[config.mk]
export PLATFORM = ihp-sg13g2
export DESIGN_NAME = eq_lock_tracker
export DESIGN_NICKNAME = d
export VERILOG_FILES = /design/src/rtl/eq_lock_tracker.sv
export SDC_FILE = /design/constraint.sdc
export NUM_CORES = 1
export LEC_CHECK = 0
export ABC_AREA = 0
export BUFFER_PORTS_ARGS = -buffer_cell sg13g2_buf_4
export CAP_MARGIN = 20
export CORE_UTILIZATION = 60
export CTS_CLUSTER_DIAMETER = 200
export DETAILED_ROUTE_END_ITERATION = 12
export GPL_TIMING_DRIVEN = 0
export MAX_ROUTING_LAYER = Metal4
export PLACE_DENSITY = 0.95
export SLEW_MARGIN = 25
export SYNTH_ARGS = -nofsm -noshare
export SYNTH_HDL_FRONTEND = slang
export SYNTH_SLANG_ARGS = --single-unit
[constraint.sdc]
create_clock -name clk -period 2.5 [get_ports clk]
set_clock_uncertainty 0.05 [all_clocks]
set_input_delay 0.5 -clock clk [delete_from_list [all_inputs] [get_ports clk]]
set_output_delay 0.5 -clock clk [all_outputs]
set_load 0.02 [all_outputs]
[src/rtl/eq_lock_tracker.sv]
//------------------------------------------------------------------------------
// eq_lock_tracker
//
// Watches the per-cycle result of a 2-bit equality comparator and decides
// whether the incoming pattern is aligned.
// - After LOCK_COUNT consecutive valid matches it declares lock.
// - After UNLOCK_COUNT consecutive valid mismatches, counted from lock, it
//   drops lock again.
// It also keeps a saturating run length of consecutive matches and a
// saturating total of mismatches for error monitoring.
//
// Parameters
//   LOCK_COUNT   : consecutive matches needed to lock (1 .. 2^RUN_W-1)
//   UNLOCK_COUNT : consecutive mismatches needed to unlock (1 .. 15)
//   RUN_W        : width of run_len
//   ERR_W        : width of err_count
//
// Ports
//   clk          : clock; all state updates on the rising edge
//   reset_n      : asynchronous active-low reset
//   clear        : synchronous clear; same effect as reset, wins over valid
//   valid        : eq carries a real sample this cycle
//   eq           : comparator result (1 = operands equal)
//   locked       : high in LOCKED and SLIP
//   lock_pulse   : one-cycle pulse on SEARCH -> LOCKED
//   unlock_pulse : one-cycle pulse on SLIP/LOCKED -> SEARCH
//   state        : SEARCH=00, LOCKED=01, SLIP=10
//   run_len      : consecutive valid matches, saturating
//   err_count    : total valid mismatches since reset/clear, saturating
//------------------------------------------------------------------------------
module eq_lock_tracker #(
   parameter int unsigned LOCK_COUNT   = 4,
   parameter int unsigned UNLOCK_COUNT = 2,
   parameter int unsigned RUN_W        = 8,
   parameter int unsigned ERR_W        = 8
) (
   input  logic             clk,
   input  logic             reset_n,
   input  logic             clear,
   input  logic             valid,
   input  logic             eq,
   output logic             locked,
   output logic             lock_pulse,
   output logic             unlock_pulse,
   output logic [1:0]       state,
   output logic [RUN_W-1:0] run_len,
   output logic [ERR_W-1:0] err_count
);

   typedef enum logic [1:0] {
      ST_SEARCH = 2'b00,
      ST_LOCKED = 2'b01,
      ST_SLIP   = 2'b10
   } state_t;

   // Lock is declared on the match that brings the run to LOCK_COUNT, so the
   // comparison is against the run length before that match is counted.
   localparam logic [RUN_W-1:0] LOCK_THRESH = RUN_W'(LOCK_COUNT - 1);
   localparam logic [3:0]       UNLOCK_MAX  = 4'(UNLOCK_COUNT);
   localparam logic [RUN_W-1:0] RUN_ONE     = RUN_W'(1);
   localparam logic [ERR_W-1:0] ERR_ONE     = ERR_W'(1);

   state_t             state_reg,        state_next;
   logic [RUN_W-1:0]   run_reg,          run_next;
   logic [ERR_W-1:0]   err_reg,          err_next;
   logic [3:0]         miss_reg,         miss_next;
   logic               locked_reg,       locked_next;
   logic               lock_pulse_reg,   lock_pulse_next;
   logic               unlock_pulse_reg, unlock_pulse_next;

   logic [3:0]         miss_inc;

   //---------------------------------------------------------------------------
   // State register
   //---------------------------------------------------------------------------
   always_ff @(posedge clk or negedge reset_n) begin
      if (!reset_n) begin
         state_reg        <= ST_SEARCH;
         run_reg          <= '0;
         err_reg          <= '0;
         miss_reg         <= '0;
         locked_reg       <= 1'b0;
         lock_pulse_reg   <= 1'b0;
         unlock_pulse_reg <= 1'b0;
      end else begin
         state_reg        <= state_next;
         run_reg          <= run_next;
         err_reg          <= err_next;
         miss_reg         <= miss_next;
         locked_reg       <= locked_next;
         lock_pulse_reg   <= lock_pulse_next;
         unlock_pulse_reg <= unlock_pulse_next;
      end
   end

   //---------------------------------------------------------------------------
   // Next-state and output logic
   //---------------------------------------------------------------------------
   assign miss_inc = miss_reg + 4'd1;

   always_comb begin
      state_next        = state_reg;
      run_next          = run_reg;
      err_next          = err_reg;
      miss_next         = miss_reg;
      lock_pulse_next   = 1'b0;
      unlock_pulse_next = 1'b0;

      if (clear) begin
         // The sample presented alongside clear is discarded.
         state_next = ST_SEARCH;
         run_next   = '0;
         err_next   = '0;
         miss_next  = '0;
      end else begin
         // Run and error counters are independent of the FSM state.
         if (valid) begin
            if (eq) begin
               run_next  = (run_reg == '1) ? run_reg : run_reg + RUN_ONE;
               miss_next = '0;
            end else begin
               run_next  = '0;
               err_next  = (err_reg == '1) ? err_reg : err_reg + ERR_ONE;
            end
         end

         case (state_reg)
            ST_SEARCH: begin
               if (valid && eq && (run_reg >= LOCK_THRESH)) begin
                  state_next      = ST_LOCKED;
                  lock_pulse_next = 1'b1;
               end
            end

            ST_LOCKED: begin
               if (valid && !eq) begin
                  if (UNLOCK_COUNT == 1) begin
                     state_next        = ST_SEARCH;
                     unlock_pulse_next = 1'b1;
                     miss_next         = '0;
                  end else begin
                     state_next = ST_SLIP;
                     miss_next  = 4'd1;
                  end
               end
            end

            ST_SLIP: begin
               if (valid) begin
                  if (eq) begin
                     state_next = ST_LOCKED;
                     miss_next  = '0;
                  end else if (miss_inc == UNLOCK_MAX) begin
                     state_next        = ST_SEARCH;
                     unlock_pulse_next = 1'b1;
                     miss_next         = '0;
                  end else begin
                     miss_next = miss_inc;
                  end
               end
            end

            // Encoding 11 cannot be reached; fall back to SEARCH on any edge.
            default: begin
               state_next = ST_SEARCH;
               miss_next  = '0;
            end
         endcase
      end

      // Registered so that locked moves in the same cycle as the pulses.
      locked_next = (state_next == ST_LOCKED) || (state_next == ST_SLIP);
   end

   //---------------------------------------------------------------------------
   // Outputs (all straight from registers)
   //---------------------------------------------------------------------------
   assign state        = state_reg;
   assign run_len      = run_reg;
   assign err_count    = err_reg;
   assign locked       = locked_reg;
   assign lock_pulse   = lock_pulse_reg;
   assign unlock_pulse = unlock_pulse_reg;

endmodule

Word level (Yosys, flattened, before mapping)
Cells that the tools add are included.
{ "word_totals": {"register_bits": 25, "latchBits": 0, "ramBits": 0, "mem_bits_ro": 0, "in_bits": 5, "output_inout_bits": 21, "word_cells": 61, "mem_count": 0} }
{ "op_classes": {"addsub": 3, "multipliers": 0, "n_div": 0, "magnitude_cmp": 1, "n_eq_ne": 10, "n_shift": 0, "mux": 31, "n_bitwise": 0, "reduce_logical": 9} }
{ "ops": {"columns": ["cell", "n"], "rows": [
  ["8-bit two-way mux", 8],
  ["4-bit two-way mux", 7],
  ["8-bit by 1-bit adder with 8-bit output, second input constant", 2],
  ["8-bit equality test, second input constant", 2],
  ["2-bit two-way mux", 6],
  ["4-bit case mux with 3 select lines", 1],
  ["8-bit by 2-bit greater-or-equal comparator with 1-bit output, second input constant", 1],
  ["1-bit two-way mux", 8],
  ["2-bit case mux with 3 select lines", 1],
  ["4-bit by 1-bit adder with 4-bit output, second input constant", 1],
  ["2-bit by 1-bit equality test with 1-bit output, second input constant", 2],
  ["2-bit equality test, second input constant", 2],
  ["4-bit by 2-bit equality test with 1-bit output, second input constant", 1],
  ["2-bit inequality test, second input constant", 2],
  ["1-bit logical AND", 3],
  ["3-bit inequality test, second input constant", 1],
  ["3-bit AND reduction", 1],
  ["2-bit zero test", 1],
  ["2-bit AND reduction", 1],
  ["2-bit nonzero test", 1],
  ["1-bit zero test", 1],
  ["1-bit logical OR", 1]
]} }

Longest topological paths before layout
Gate-level depths: netlist of the first run.
{ "logic_depth": {"ltp_word": 9, "depth_mapped": 5, "ltp_nobuf": 4} }

Worst setup path before layout of the first run
OpenSTA, ideal clock, no wires.
{ "synth_path": {"kind": "input to register", "startpoint": "input port eq", "endpoint": "register err_reg[5] (netlist: err_count[5])", "setup_time_ps": 117, "arrival_ps": 1118, "t_required_ps": 2333, "slack_ps": 1216, "cell_stages": 4, "n_path_buf": 0, "path_cell_list": "nand3b_1 nor3_2 mux2_1 and2_1"} }
{ "synth_via": {"elab_chain_len": 2} }
{ "synth_lines": {"columns": ["element", "line", "rtl"], "rows": [
  ["start: declaration", "41", "input logic eq,"],
  ["2-bit inequality test (no line)", null, null],
  ["3-bit AND reduction (no line)", null, null],
  ["end signal: assignment", "88", "err_reg <= err_next;"],
  ["end: declaration", "65", "logic [ERR_W-1:0] err_reg, err_next;"]
]} }
No other way between the ends.
A chain may end at the register's enable or synchronous reset.

Worst setup path after layout of the first run
{ "layout_path": {"startpoint": "input port valid", "endpoint": "register err_reg[6] (netlist: err_count[6])"} }
{ "layout_via": {"elab_chain_len": 2} }
{ "layout_lines": {"columns": ["element", "line", "rtl"], "rows": [
  ["start: declaration", "40", "input logic valid,"],
  ["2-bit nonzero test (no line)", null, null],
  ["3-bit AND reduction (no line)", null, null]
]} }
No other way between the ends.

==> impl_metrics.json, run 1 <==
{
  "status": "finished, final reports clean",
  "cpMaxStageDelayCell": "nor3_2",
  "tns_ns": 0,
  "synth_area_um2": 2470,
  "worstSetupEndpointType": "flip-flop",
  "p_leak_nw": 72.2,
  "place_congestion": 0.580,
  "grt_pass1_wl_mm": 7.75,
  "fillers": 174,
  "tap-cell-count": 0,
  "max_cap_viol_count": 0,
  "viasPerCell": 6.41,
  "powerDensity_nw_per_um2": 239,
  "die_area_um2": 9830,
  "ys_ff_latch": 25,
  "grt_setup_unrepaired": "no",
  "antenna_found_initial": 0,
  "fin_nets": 205,
  "wl_mm": 4.69,
  "synth_top_area_cell": "dfrbpq_1",
  "slew_headroom_pct": 89.2,
  "clockRootBuffer": "buf_2",
  "period_minus_slack_ns": 1.27,
  "irDropWorstVdd_mv": 2.19,
  "antenna_cells": 0,
  "synth-main-ff-cell": "dfrbpq_1",
  "grt_use_total_pct": 10.1,
  "cts_buffers": 5,
  "grt_max_degree": 9,
  "cts.clk_slew.worst_paths_ns": 0.07,
  "synth_area_per_cell_um2": 15.6,
  "die_w_um": 99.2,
  "max_stage_delay_ns": 0.23,
  "finalSetupViolCount": 0,
  "antenna_left": 0,
  "holdBufCountCts": 0,
  "synth_nets": 163,
  "clockBufferDepth": 2,
  "dp_hpwl_mm": 3.67,
  "h-tree-depth": 2,
  "start_kind": "primary input",
  "syn_inst": 158,
  "drt_iter0_markers": 105,
  "postCtsSetupBuffers": 0,
  "critical_path_class": "in2reg",
  "drive_above_1_share_pct": 15.9,
  "cts_resized": 0,
  "final-hold-violation-count": 0,
  "fin_cells": 201,
  "period_share_pct": 50.8,
  "first_global_vias": 1263,
  "initial_core_util_pct": 64.0,
  "seq_area_frac_synth_pct": 49.6,
  "wl_per_cell_um": 23.3,
  "netlist-cell-type-count": 27,
  "hold_path_class": "reg2reg",
  "synthToLayoutAreaGrowth_pct": 20.1,
  "port_buffers": 25,
  "dpl.cell_count": 193,
  "required_ns": 2.54,
  "crit_chain": "buf_4 > nand3b_1 > nor3_2 > a21o_1 > and3_1",
  "die_h_um": 99.2,
  "tightest_slew_ns": 0.270,
  "drc": 0,
  "cts_tree": "built",
  "cts_sinks": 25,
  "fp-row-count": 16,
  "critPathBufInv": 1,
  "slew_viol_final": 0,
  "num_io_pins": 26,
  "drt_pass1_iterations": 5,
  "fmax_mhz": 788,
  "synth_area_leaders": "dfrbpq_1 50%, nor2_1 7.1%, a21oi_1 5.1%, o21ai_1 4.4%, mux2_1 2.9%",
  "drv_fanout": 0,
  "core_area_um2": 3860,
  "yosys_warnings": 1,
  "crit_family": "simple AND/OR/NAND/NOR gates",
  "yosys.cell_count.top_type": "dfrbpq_1",
  "synth_common_cells": "25 x dfrbpq_1, 24 x nor2_1, 14 x a21oi_1",
  "crit_arrival_ns": 1.31,
  "vias": 1288,
  "clk_latency_ns": 0.21,
  "netlist.area_leader.share_pct": 49.6,
  "gr-total-overflow": 0,
  "cp_max_fo": 7
}
[power by group]
| part | switching, W | internal [W] |
|---|---|---|
| Clock | 0.0000867 | 0.0000439 |
| Sequential | 0.00000267 | 0.000538 |
| Combinational | 0.0000240 | 0.0000151 |
[cell usage in the layout (no fill, tap or decap), types with 5 or more instances in the layout]
cell and count:
nor2b_1 7, o21ai_1 12, buf_1 12, inv_1 13, nand2_1 10, nor2_1 24, nor3_1 7, and2_1 5
dfrbpq_1 25, buf_2 6, a21oi_1 14, buf_4 25
[metrics by stage]
step	worst slack, ns	power (W)	utilization [%]	cell area (um^2)	hold WS, ns
floorplan	1.22	0.000570	-	2470	0.241
global placement	1.08	0.000587	73.4	2830	0.259
detailed placement	1.02	0.000592	75.2	2900	0.266
CTS	1.24	0.000713	76.8	2970	0.302
global route	1.16	0.000728	76.8	2970	0.331
finish	1.23	0.000710	76.8	2970	0.302
[kinds of logic after synthesis]
family	Yosys count	share of synthesized area, %
buf+inv	13	3.16
xor+xnor	1	0.588
flops	25	49.6
simple gates	79	29.1
mux	4	2.94
compound gates	36	14.6
[tightest hold or removal path, stage by stage, from the launching register on]
cell and delay (ns):
dfrbpq_1 0.24, nand2_1 0.05, o21ai_1 0.04
[final timing paths]
path	startpoint	to	slack (ns)	depth (start not counted)
max	valid	err_count[6]$_DFFE_PN0P_	1.23	5
min	miss_reg[1]$_DFF_PN0_	miss_reg[1]$_DFF_PN0_	0.30	2
max reg2reg	run_len[4]$_DFFE_PN0P_	locked$_DFF_PN0_	1.38	4
min reg2reg	miss_reg[1]$_DFF_PN0_	miss_reg[1]$_DFF_PN0_	0.30	2
max in group asynchronous	reset_n	err_count[6]$_DFFE_PN0P_	1.58	3
min in group asynchronous	reset_n	run_len[5]$_DFFE_PN0P_	0.67	3
[layer usage]
layer	global-route usage [%]	routed length (um)
Metal2	19.6	2580
Metal3	10.4	1880
Metal4	0	218
Metal5	-	0
[area by class of cell]
| class | instances | area (um^2) | share of cell area, % |
|---|---|---|---|
| plain buffers | 3 | 23.6 | 0.795 |
| clock inverters | 3 | 16.3 | 0.550 |
| flip-flops and latches | 25 | 1220 | 41.3 |
| clock buffers | 5 | 45.4 | 1.53 |
| multi-input cells | 120 | 1170 | 39.3 |
| inverters | 10 | 54.4 | 1.83 |
| repair buffers | 35 | 435 | 14.7 |
Note: power is estimated with default switching activity, not from simulation.
==> inputs of run 2 (changes only) <==
--- a/config.mk
+++ b/config.mk
@@ -5,15 +5,16 @@
 export SDC_FILE = /design/constraint.sdc
 export NUM_CORES = 1
 export LEC_CHECK = 0
-export ABC_AREA = 0
+export ABC_AREA = 1
 export BUFFER_PORTS_ARGS = -buffer_cell sg13g2_buf_4
 export CAP_MARGIN = 20
-export CORE_UTILIZATION = 60
+export CORE_ASPECT_RATIO = 0.9
+export CORE_UTILIZATION = 56
 export CTS_CLUSTER_DIAMETER = 200
 export DETAILED_ROUTE_END_ITERATION = 12
 export GPL_TIMING_DRIVEN = 0
 export MAX_ROUTING_LAYER = Metal4
-export PLACE_DENSITY = 0.95
+export PLACE_DENSITY = 0.91
 export SLEW_MARGIN = 25
 export SYNTH_ARGS = -nofsm -noshare
 export SYNTH_HDL_FRONTEND = slang
==> constraint.sdc (replaced) <==
create_clock -name clk -period 1.3 [get_ports clk]
set_clock_uncertainty 0.05 [all_clocks]
set_input_delay 0.26 -clock clk [delete_from_list [all_inputs] [get_ports clk]]
set_output_delay 0.26 -clock clk [all_outputs]
set_load 0.02 [all_outputs]
==> run 2 against run 1 <==
- sequential power rose by 100%
- power rose by 120%
- wire length rose by 8.1%
- synthesized area rose by 3.2%
- final cell count rose by 24%
- via count rose by 12%
- non-clock buffer count rose by 17
- register-to-register slack got worse by 1.3 ns
- final area rose by 9.0%
- die area rose by 6.8%
- first-iteration DRC count fell by 1.9%
- critical endpoint is now run_len[3]$_DFFE_PN0P_
- highest routed layer unchanged
==> impl_metrics.json, run 2 <==
{
  "power_frac_clock_pct": 20.9,
  "drive_above_1_share_pct": 21.2,
  "tap-cell-count": 0,
  "drt_pass1_iterations": 4,
  "cts.clk_slew.worst_paths_ns": 0.05,
  "required_ns": 1.33,
  "worstSetupEndpointType": "flip-flop",
  "cp_common_cell": "buf_1",
  "vias": 1447,
  "antenna_left": 0,
  "grt_use_total_pct": 9.88,
  "die_area_um2": 10500,
  "drt_iter0_markers": 103,
  "first_global_vias": 1393,
  "swShare_pct": 17.6,
  "pwr-share-comb_pct": 9.3,
  "synth_area_leaders": "dfrbpq_1 48%, nand2_1 10%, nor2_1 8.0%, inv_1 6.2%, nand3_1 6.1%",
  "synth_area_um2": 2550,
  "wl_metal2_mm": 2.64,
  "p_leak_nw": 84.3,
  "cts_buffers": 5,
  "yosys_warnings": 1,
  "drc": 0,
  "antenna_cells": 0,
  "cts_tree": "built",
  "synth_top_area_cell": "dfrbpq_1",
  "slew_headroom_pct": 90.6,
  "cpMaxStageDelayCell": "dfrbpq_2",
  "crit_chain": "nand3_1 > buf_1 > buf_1 > buf_1 > buf_1 > buf_1 > buf_1 > inv_1 > nor2_1 > nor3_1 > nand2_1 > nand2_1",
  "wl_mm": 5.06,
  "postLayoutCellArea_um2": 3230,
  "post-route-util_pct": 75.8,
  "seq_area_frac_synth_pct": 48.1,
  "final-hold-violation-count": 0,
  "period_minus_slack_ns": 1.23,
  "core_area_um2": 4270,
  "synth_nets": 195,
  "routed-wl-metal4_um": 275,
  "fin_nets": 254,
  "viasPerCell": 5.79,
  "yosys.cell_count.top_type": "nand2_1",
  "status": "finished, final reports clean",
  "initial_core_util_pct": 59.7,
  "crit_arrival_ns": 1.26,
  "h-tree-depth": 2,
  "start_kind": "flip-flop",
  "synth_area_per_cell_um2": 13.4,
  "clockBufferDepth": 2,
  "synth_common_cells": "36 x nand2_1, 29 x inv_1, 28 x nor2_1",
  "p_sw_w": 0.000272,
  "p_int_w": 0.00127,
  "finalSetupViolCount": 0,
  "p_seq_share_pct": 69.7,
  "mostFrequentLayoutCell": "nand2_1",
  "drv_fanout": 0,
  "irDropWorstVdd_mv": 5.22,
  "max_stage_delay_ns": 0.22,
  "grt_pass1_wl_mm": 8.07,
  "die_w_um": 106,
  "netlist-cell-type-count": 21,
  "fp-row-count": 16,
  "synthToLayoutAreaGrowth_pct": 26.9,
  "clockRootBuffer": "buf_4",
  "grt_max_degree": 9,
  "synth-main-ff-cell": "dfrbpq_1",
  "wl_per_cell_um": 20.3,
  "die_h_um": 99.0,
  "powerDensity_nw_per_um2": 477,
  "syn_inst": 190,
  "num_io_pins": 26,
  "ys_ff_latch": 25,
  "antenna_found_initial": 0,
  "placed_area_um2": 2960,
  "port_buffers": 24,
  "gr-total-overflow": 0,
  "place_congestion": 0.570,
  "cp_max_fo": 5,
  "mostFrequentLayoutCells": "34 x nand2_1, 32 x buf_4, 31 x inv_1, 27 x nor2_1, 25 x buf_1",
  "wl_metal3_mm": 2.15,
  "fmax_mhz": 812,
  "netlist.area_leader.share_pct": 48.1,
  "tightest_slew_ns": 0.235,
  "slew_viol_final": 0,
  "critical_path_class": "reg2reg",
  "cts_sinks": 25,
  "hold_path_class": "in2reg",
  "period_share_pct": 94.8,
  "clk_latency_ns": 0.20,
  "dp_hpwl_mm": 3.63,
  "max_cap_viol_count": 0
}
run 2: cell types whose count changed after synthesis, moves of 3 or more:
cell / delta
a221oi_1: -3
and2_1: -5
and4_1: -3
inv_1: +19
mux2_1: -4
nand2_1: +26
nand2_2: +4
nand3_1: +13
nor2_1: +4
nor2b_1: -6
nor3_1: +3
o21ai_1: -3
or3_1: -3
run 2: worst max-delay path, delay by kind of cell, from the launching register on:
kind	cells	cell delay [ns]
DFF	1	0.22
and+or+nand+nor	5	0.36
buffers and inverters	7	0.51
run 2: area by class of cell:
| class | count | area [um^2] |
|---|---|---|
| buffer | 3 | 32.7 |
| clock buffer | 5 | 72.6 |
| clock inverter | 3 | 16.3 |
| fill | 191 | 1030 |
| inverter | 29 | 160 |
| multi-input combinational | 133 | 1150 |
| sequential | 25 | 1230 |
| timing repair buffer | 52 | 568 |
run 2: layer usage:
metal / vias to the layer above / GRT usage (%) / share of wire (%)
Metal1: 750 / - / -
Metal3: 57 / 10.8 / 42
Metal4: 0 / 0 / 5.4
Metal2: 640 / 18.6 / 52
Metal5: - / - / 0
run 2: cells by family after synthesis:
kind of cell | count (synthesis) | share of synthesized area [%]
buffers and inverters | 32 | 7.48
flip-flops | 25 | 48.1
AND/OR/NAND/NOR | 107 | 34.9
AO/OA/AOI/OAI | 26 | 9.54
run 2: metrics by stage:
stage	hold WS [ns]	std cells	setup WS, ns	total power [W]	setup TNS [ns]
after floorplan	0.225	190	0.139	0.00115	0
after global placement	0.242	214	0.00886	0.00121	0
after detailed placement	0.240	223	-0.216	0.00122	-2.02
after CTS	0.136	239	0.0119	0.00153	0
after global routing	0.128	250	-0.0389	0.00159	-0.113
final	0.139	250	0.0678	0.00154	0
run 2: path summary, 6_finish.rpt:
check	from	to	slack, ns	cells after the start
min in group asynchronous	reset_n	miss_reg[1]$_DFF_PN0_	0.45	3
hold reg to reg	miss_reg[2]$_DFF_PN0_	miss_reg[2]$_DFF_PN0_	0.26	2
max in group asynchronous	reset_n	run_len[5]$_DFFE_PN0P_	0.62	3
setup / recovery	run_len[1]$_DFFE_PN0P_	run_len[3]$_DFFE_PN0P_	0.07	12
hold / removal	clear	miss_reg[0]$_DFF_PN0_	0.14	2
setup reg to reg	run_len[1]$_DFFE_PN0P_	run_len[3]$_DFFE_PN0P_	0.07	12
run 2: repair_timing:
item,CTS,global route
pin swaps,5,7
hold endpoints to repair,0,0
endpoints found under the setup margin,13,13
hold buffers,0,0
resized for setup,5,10
setup buffers,8,11
run 2: power groups by stage:
stage                     registers (W)  logic (W)  clock network (W)
after detailed placement        0.00109   0.000127                  0
after floorplan                 0.00110  0.0000525                  0
after global routing            0.00108   0.000158           0.000360
after global placement          0.00109   0.000117                  0
final                           0.00108   0.000144           0.000323
after CTS                       0.00108   0.000130           0.000325
==> inputs of run 3 (changes only) <==
--- a/config.mk
+++ b/config.mk
@@ -5,16 +5,15 @@
 export SDC_FILE = /design/constraint.sdc
 export NUM_CORES = 1
 export LEC_CHECK = 0
-export ABC_AREA = 1
 export BUFFER_PORTS_ARGS = -buffer_cell sg13g2_buf_4
 export CAP_MARGIN = 20
 export CORE_ASPECT_RATIO = 0.9
-export CORE_UTILIZATION = 56
+export CORE_UTILIZATION = 55
 export CTS_CLUSTER_DIAMETER = 200
 export DETAILED_ROUTE_END_ITERATION = 12
 export GPL_TIMING_DRIVEN = 0
 export MAX_ROUTING_LAYER = Metal4
-export PLACE_DENSITY = 0.91
+export PLACE_DENSITY = 0.9
 export SLEW_MARGIN = 25
 export SYNTH_ARGS = -nofsm -noshare
 export SYNTH_HDL_FRONTEND = slang
==> run 3 against run 2 <==
- via count decreased by 7.5%
- critical path depth is 8 lower
- first-iteration DRC count rose by 93%
- sequential cell count unchanged
- non-clock buffer count decreased by 17
- sequential share of layout area rose by 2.7 points
- setup slack gained 0.12 ns
==> impl_metrics.json, run 3 (synthesis results as in run 1) <==
{
  "status": "finished, final reports clean",
  "hold_path_class": "in2reg",
  "whs_path_depth": 3,
  "clk_latency_ns": 0.20,
  "mostFrequentLayoutCells": "30 x buf_4, 25 x dfrbpq_1, 24 x nor2_1, 14 x a21oi_1, 13 x inv_1",
  "fp-row-count": 16,
  "drive_above_1_share_pct": 15.9,
  "vias": 1338,
  "fin_cells": 201,
  "multi_input_area_um2": 1170,
  "drv_fanout": 0,
  "clockBufferDepth": 2,
  "worstSetupEndpointType": "flip-flop",
  "h-tree-depth": 2,
  "rrSetupSlack_ns": 0.18,
  "initial_core_util_pct": 58.3,
  "period_share_pct": 85.8,
  "num_io_pins": 26,
  "cts_resized": 0,
  "antenna_left": 0,
  "dpl.cell_count": 193,
  "die_w_um": 106,
  "routed-wl-metal4_um": 354,
  "grt_setup_unrepaired": "no",
  "cp_max_fo": 6,
  "fin_nets": 205,
  "postCtsSetupBuffers": 0,
  "core_area_um2": 4240,
  "tap-cell-count": 0,
  "grt_pass1_wl_mm": 8.04,
  "wl_metal2_mm": 2.46,
  "fillers": 204,
  "antenna_cells": 0,
  "synthToLayoutAreaGrowth_pct": 21.2,
  "timing.rr.start": "run_len[4]$_DFFE_PN0P_",
  "cts_buffers": 5,
  "crit_arrival_ns": 1.14,
  "cpMaxStageDelayCell": "nor4_1",
  "start_kind": "flip-flop",
  "crit_end": "locked$_DFF_PN0_",
  "wl_mm": 4.88,
  "irDropWorstVdd_mv": 2.98,
  "min-delay-start": "clear",
  "antenna_found_initial": 0,
  "grt_use_total_pct": 10.0,
  "cts_sinks": 25,
  "cts_tree": "built",
  "drt_pass1_iterations": 4,
  "cts.clk_slew.worst_paths_ns": 0.05,
  "crit_path_start": "run_len[4]$_DFFE_PN0P_",
  "first_global_vias": 1295,
  "port_buffers": 25,
  "slew_headroom_pct": 89.8,
  "critPathBufInv": 0,
  "wl_metal3_mm": 2.07,
  "tightest_slew_ns": 0.256,
  "die_h_um": 98.6,
  "dp_hpwl_mm": 3.78,
  "cp.depth": 4,
  "die_area_um2": 10400,
  "drt_iter0_markers": 199,
  "period_minus_slack_ns": 1.12,
  "tns_ns": 0,
  "gr-total-overflow": 0,
  "ff2ff_path_depth": 4,
  "slew_viol_final": 0,
  "final-hold-violation-count": 0,
  "holdBufCountCts": 0,
  "critical_path_class": "reg2reg",
  "worst_r2r_endpoint": "locked$_DFF_PN0_",
  "max_stage_delay_ns": 0.24,
  "crit_chain": "or4_1 > nor4_1 > a21o_1 > o21ai_1",
  "fin_total_pwr_w": 0.00145,
  "powerDensity_nw_per_um2": 484,
  "finalSetupViolCount": 0,
  "clockRootBuffer": "buf_4",
  "required_ns": 1.32,
  "regArea_um2": 1220,
  "fmax_mhz": 897,
  "p_leak_nw": 94.7,
  "crit_family": "simple AND/OR/NAND/NOR gates",
  "drc": 0,
  "mostFrequentLayoutCell": "buf_4",
  "max_cap_viol_count": 0,
  "grt_max_degree": 9,
  "place_congestion": 0.585,
  "viasPerCell": 6.66,
  "wl_per_cell_um": 24.3
}
-- run 3: cell types whose count changed in the layout (fill, tap and decap cells not counted), sizes merged, moves of 4 or more --
cell   previous run  this run
and2              0         5
buf              60        43
inv              32        13
mux2              0         4
nand2            40        10
nand3            17         4
nor2             30        24
nor2b             1         7
nor3             12         8
-- run 3: worst min path at each step --
stage | end | slack, ns
4_1_cts | err_count[7]$_DFFE_PN0P_ | 0.26
2_1_floorplan | miss_reg[3]$_DFF_PN0_ | 0.24
3_5_place_dp | run_len[5]$_DFFE_PN0P_ | 0.27
5_1_grt | miss_reg[0]$_DFF_PN0_ | 0.27
3_3_place_gp | miss_reg[3]$_DFF_PN0_ | 0.26
6_report | err_count[7]$_DFFE_PN0P_ | 0.27
-- run 3: per-stage QoR --
| stage | hold WS, ns | setup slack [ns] | utilization [%] | cell area [um^2] |
|---|---|---|---|---|
| final | 0.269 | 0.185 | 70.6 | 2990 |
| after floorplan | 0.241 | 0.256 | - | 2470 |
| after global placement | 0.259 | 0.121 | 66.8 | 2830 |
| after CTS | 0.265 | 0.213 | 70.6 | 2990 |
| after detailed placement | 0.272 | 0.0408 | 68.5 | 2900 |
| after global routing | 0.274 | 0.112 | 70.6 | 2990 |
-- run 3: worst reg2reg max path, stage delays in order, from the launching register on --
cell	delay [ns]
dfrbpq_1	0.23
or4_1	0.22
nor4_1	0.24
a21o_1	0.19
o21ai_1	0.06
-- run 3: report_power, final --
| group | switching (W) | internal (W) |
|---|---|---|
| sequential | 0.00000572 | 0.00104 |
| clock | 0.000175 | 0.000149 |
| combinational | 0.0000482 | 0.0000290 |
| total | 0.000229 | 0.00122 |
-- run 3: metal layers --
layer   share of wire, %  global-route usage (%)
Metal5                 0                       -
Metal4               7.3                   0.286
Metal2                50                    19.4
Metal3                42                    10.2
-- run 3: final cells by class --
type                    count  share of cell area [%]
multi-input cells         120                    39.0
plain buffers               3                   0.788
repair buffers             35                    14.5
flip-flops and latches     25                    40.9
inverters                  10                    1.82
clock buffers               5                    2.42
clock inverters             3                   0.545
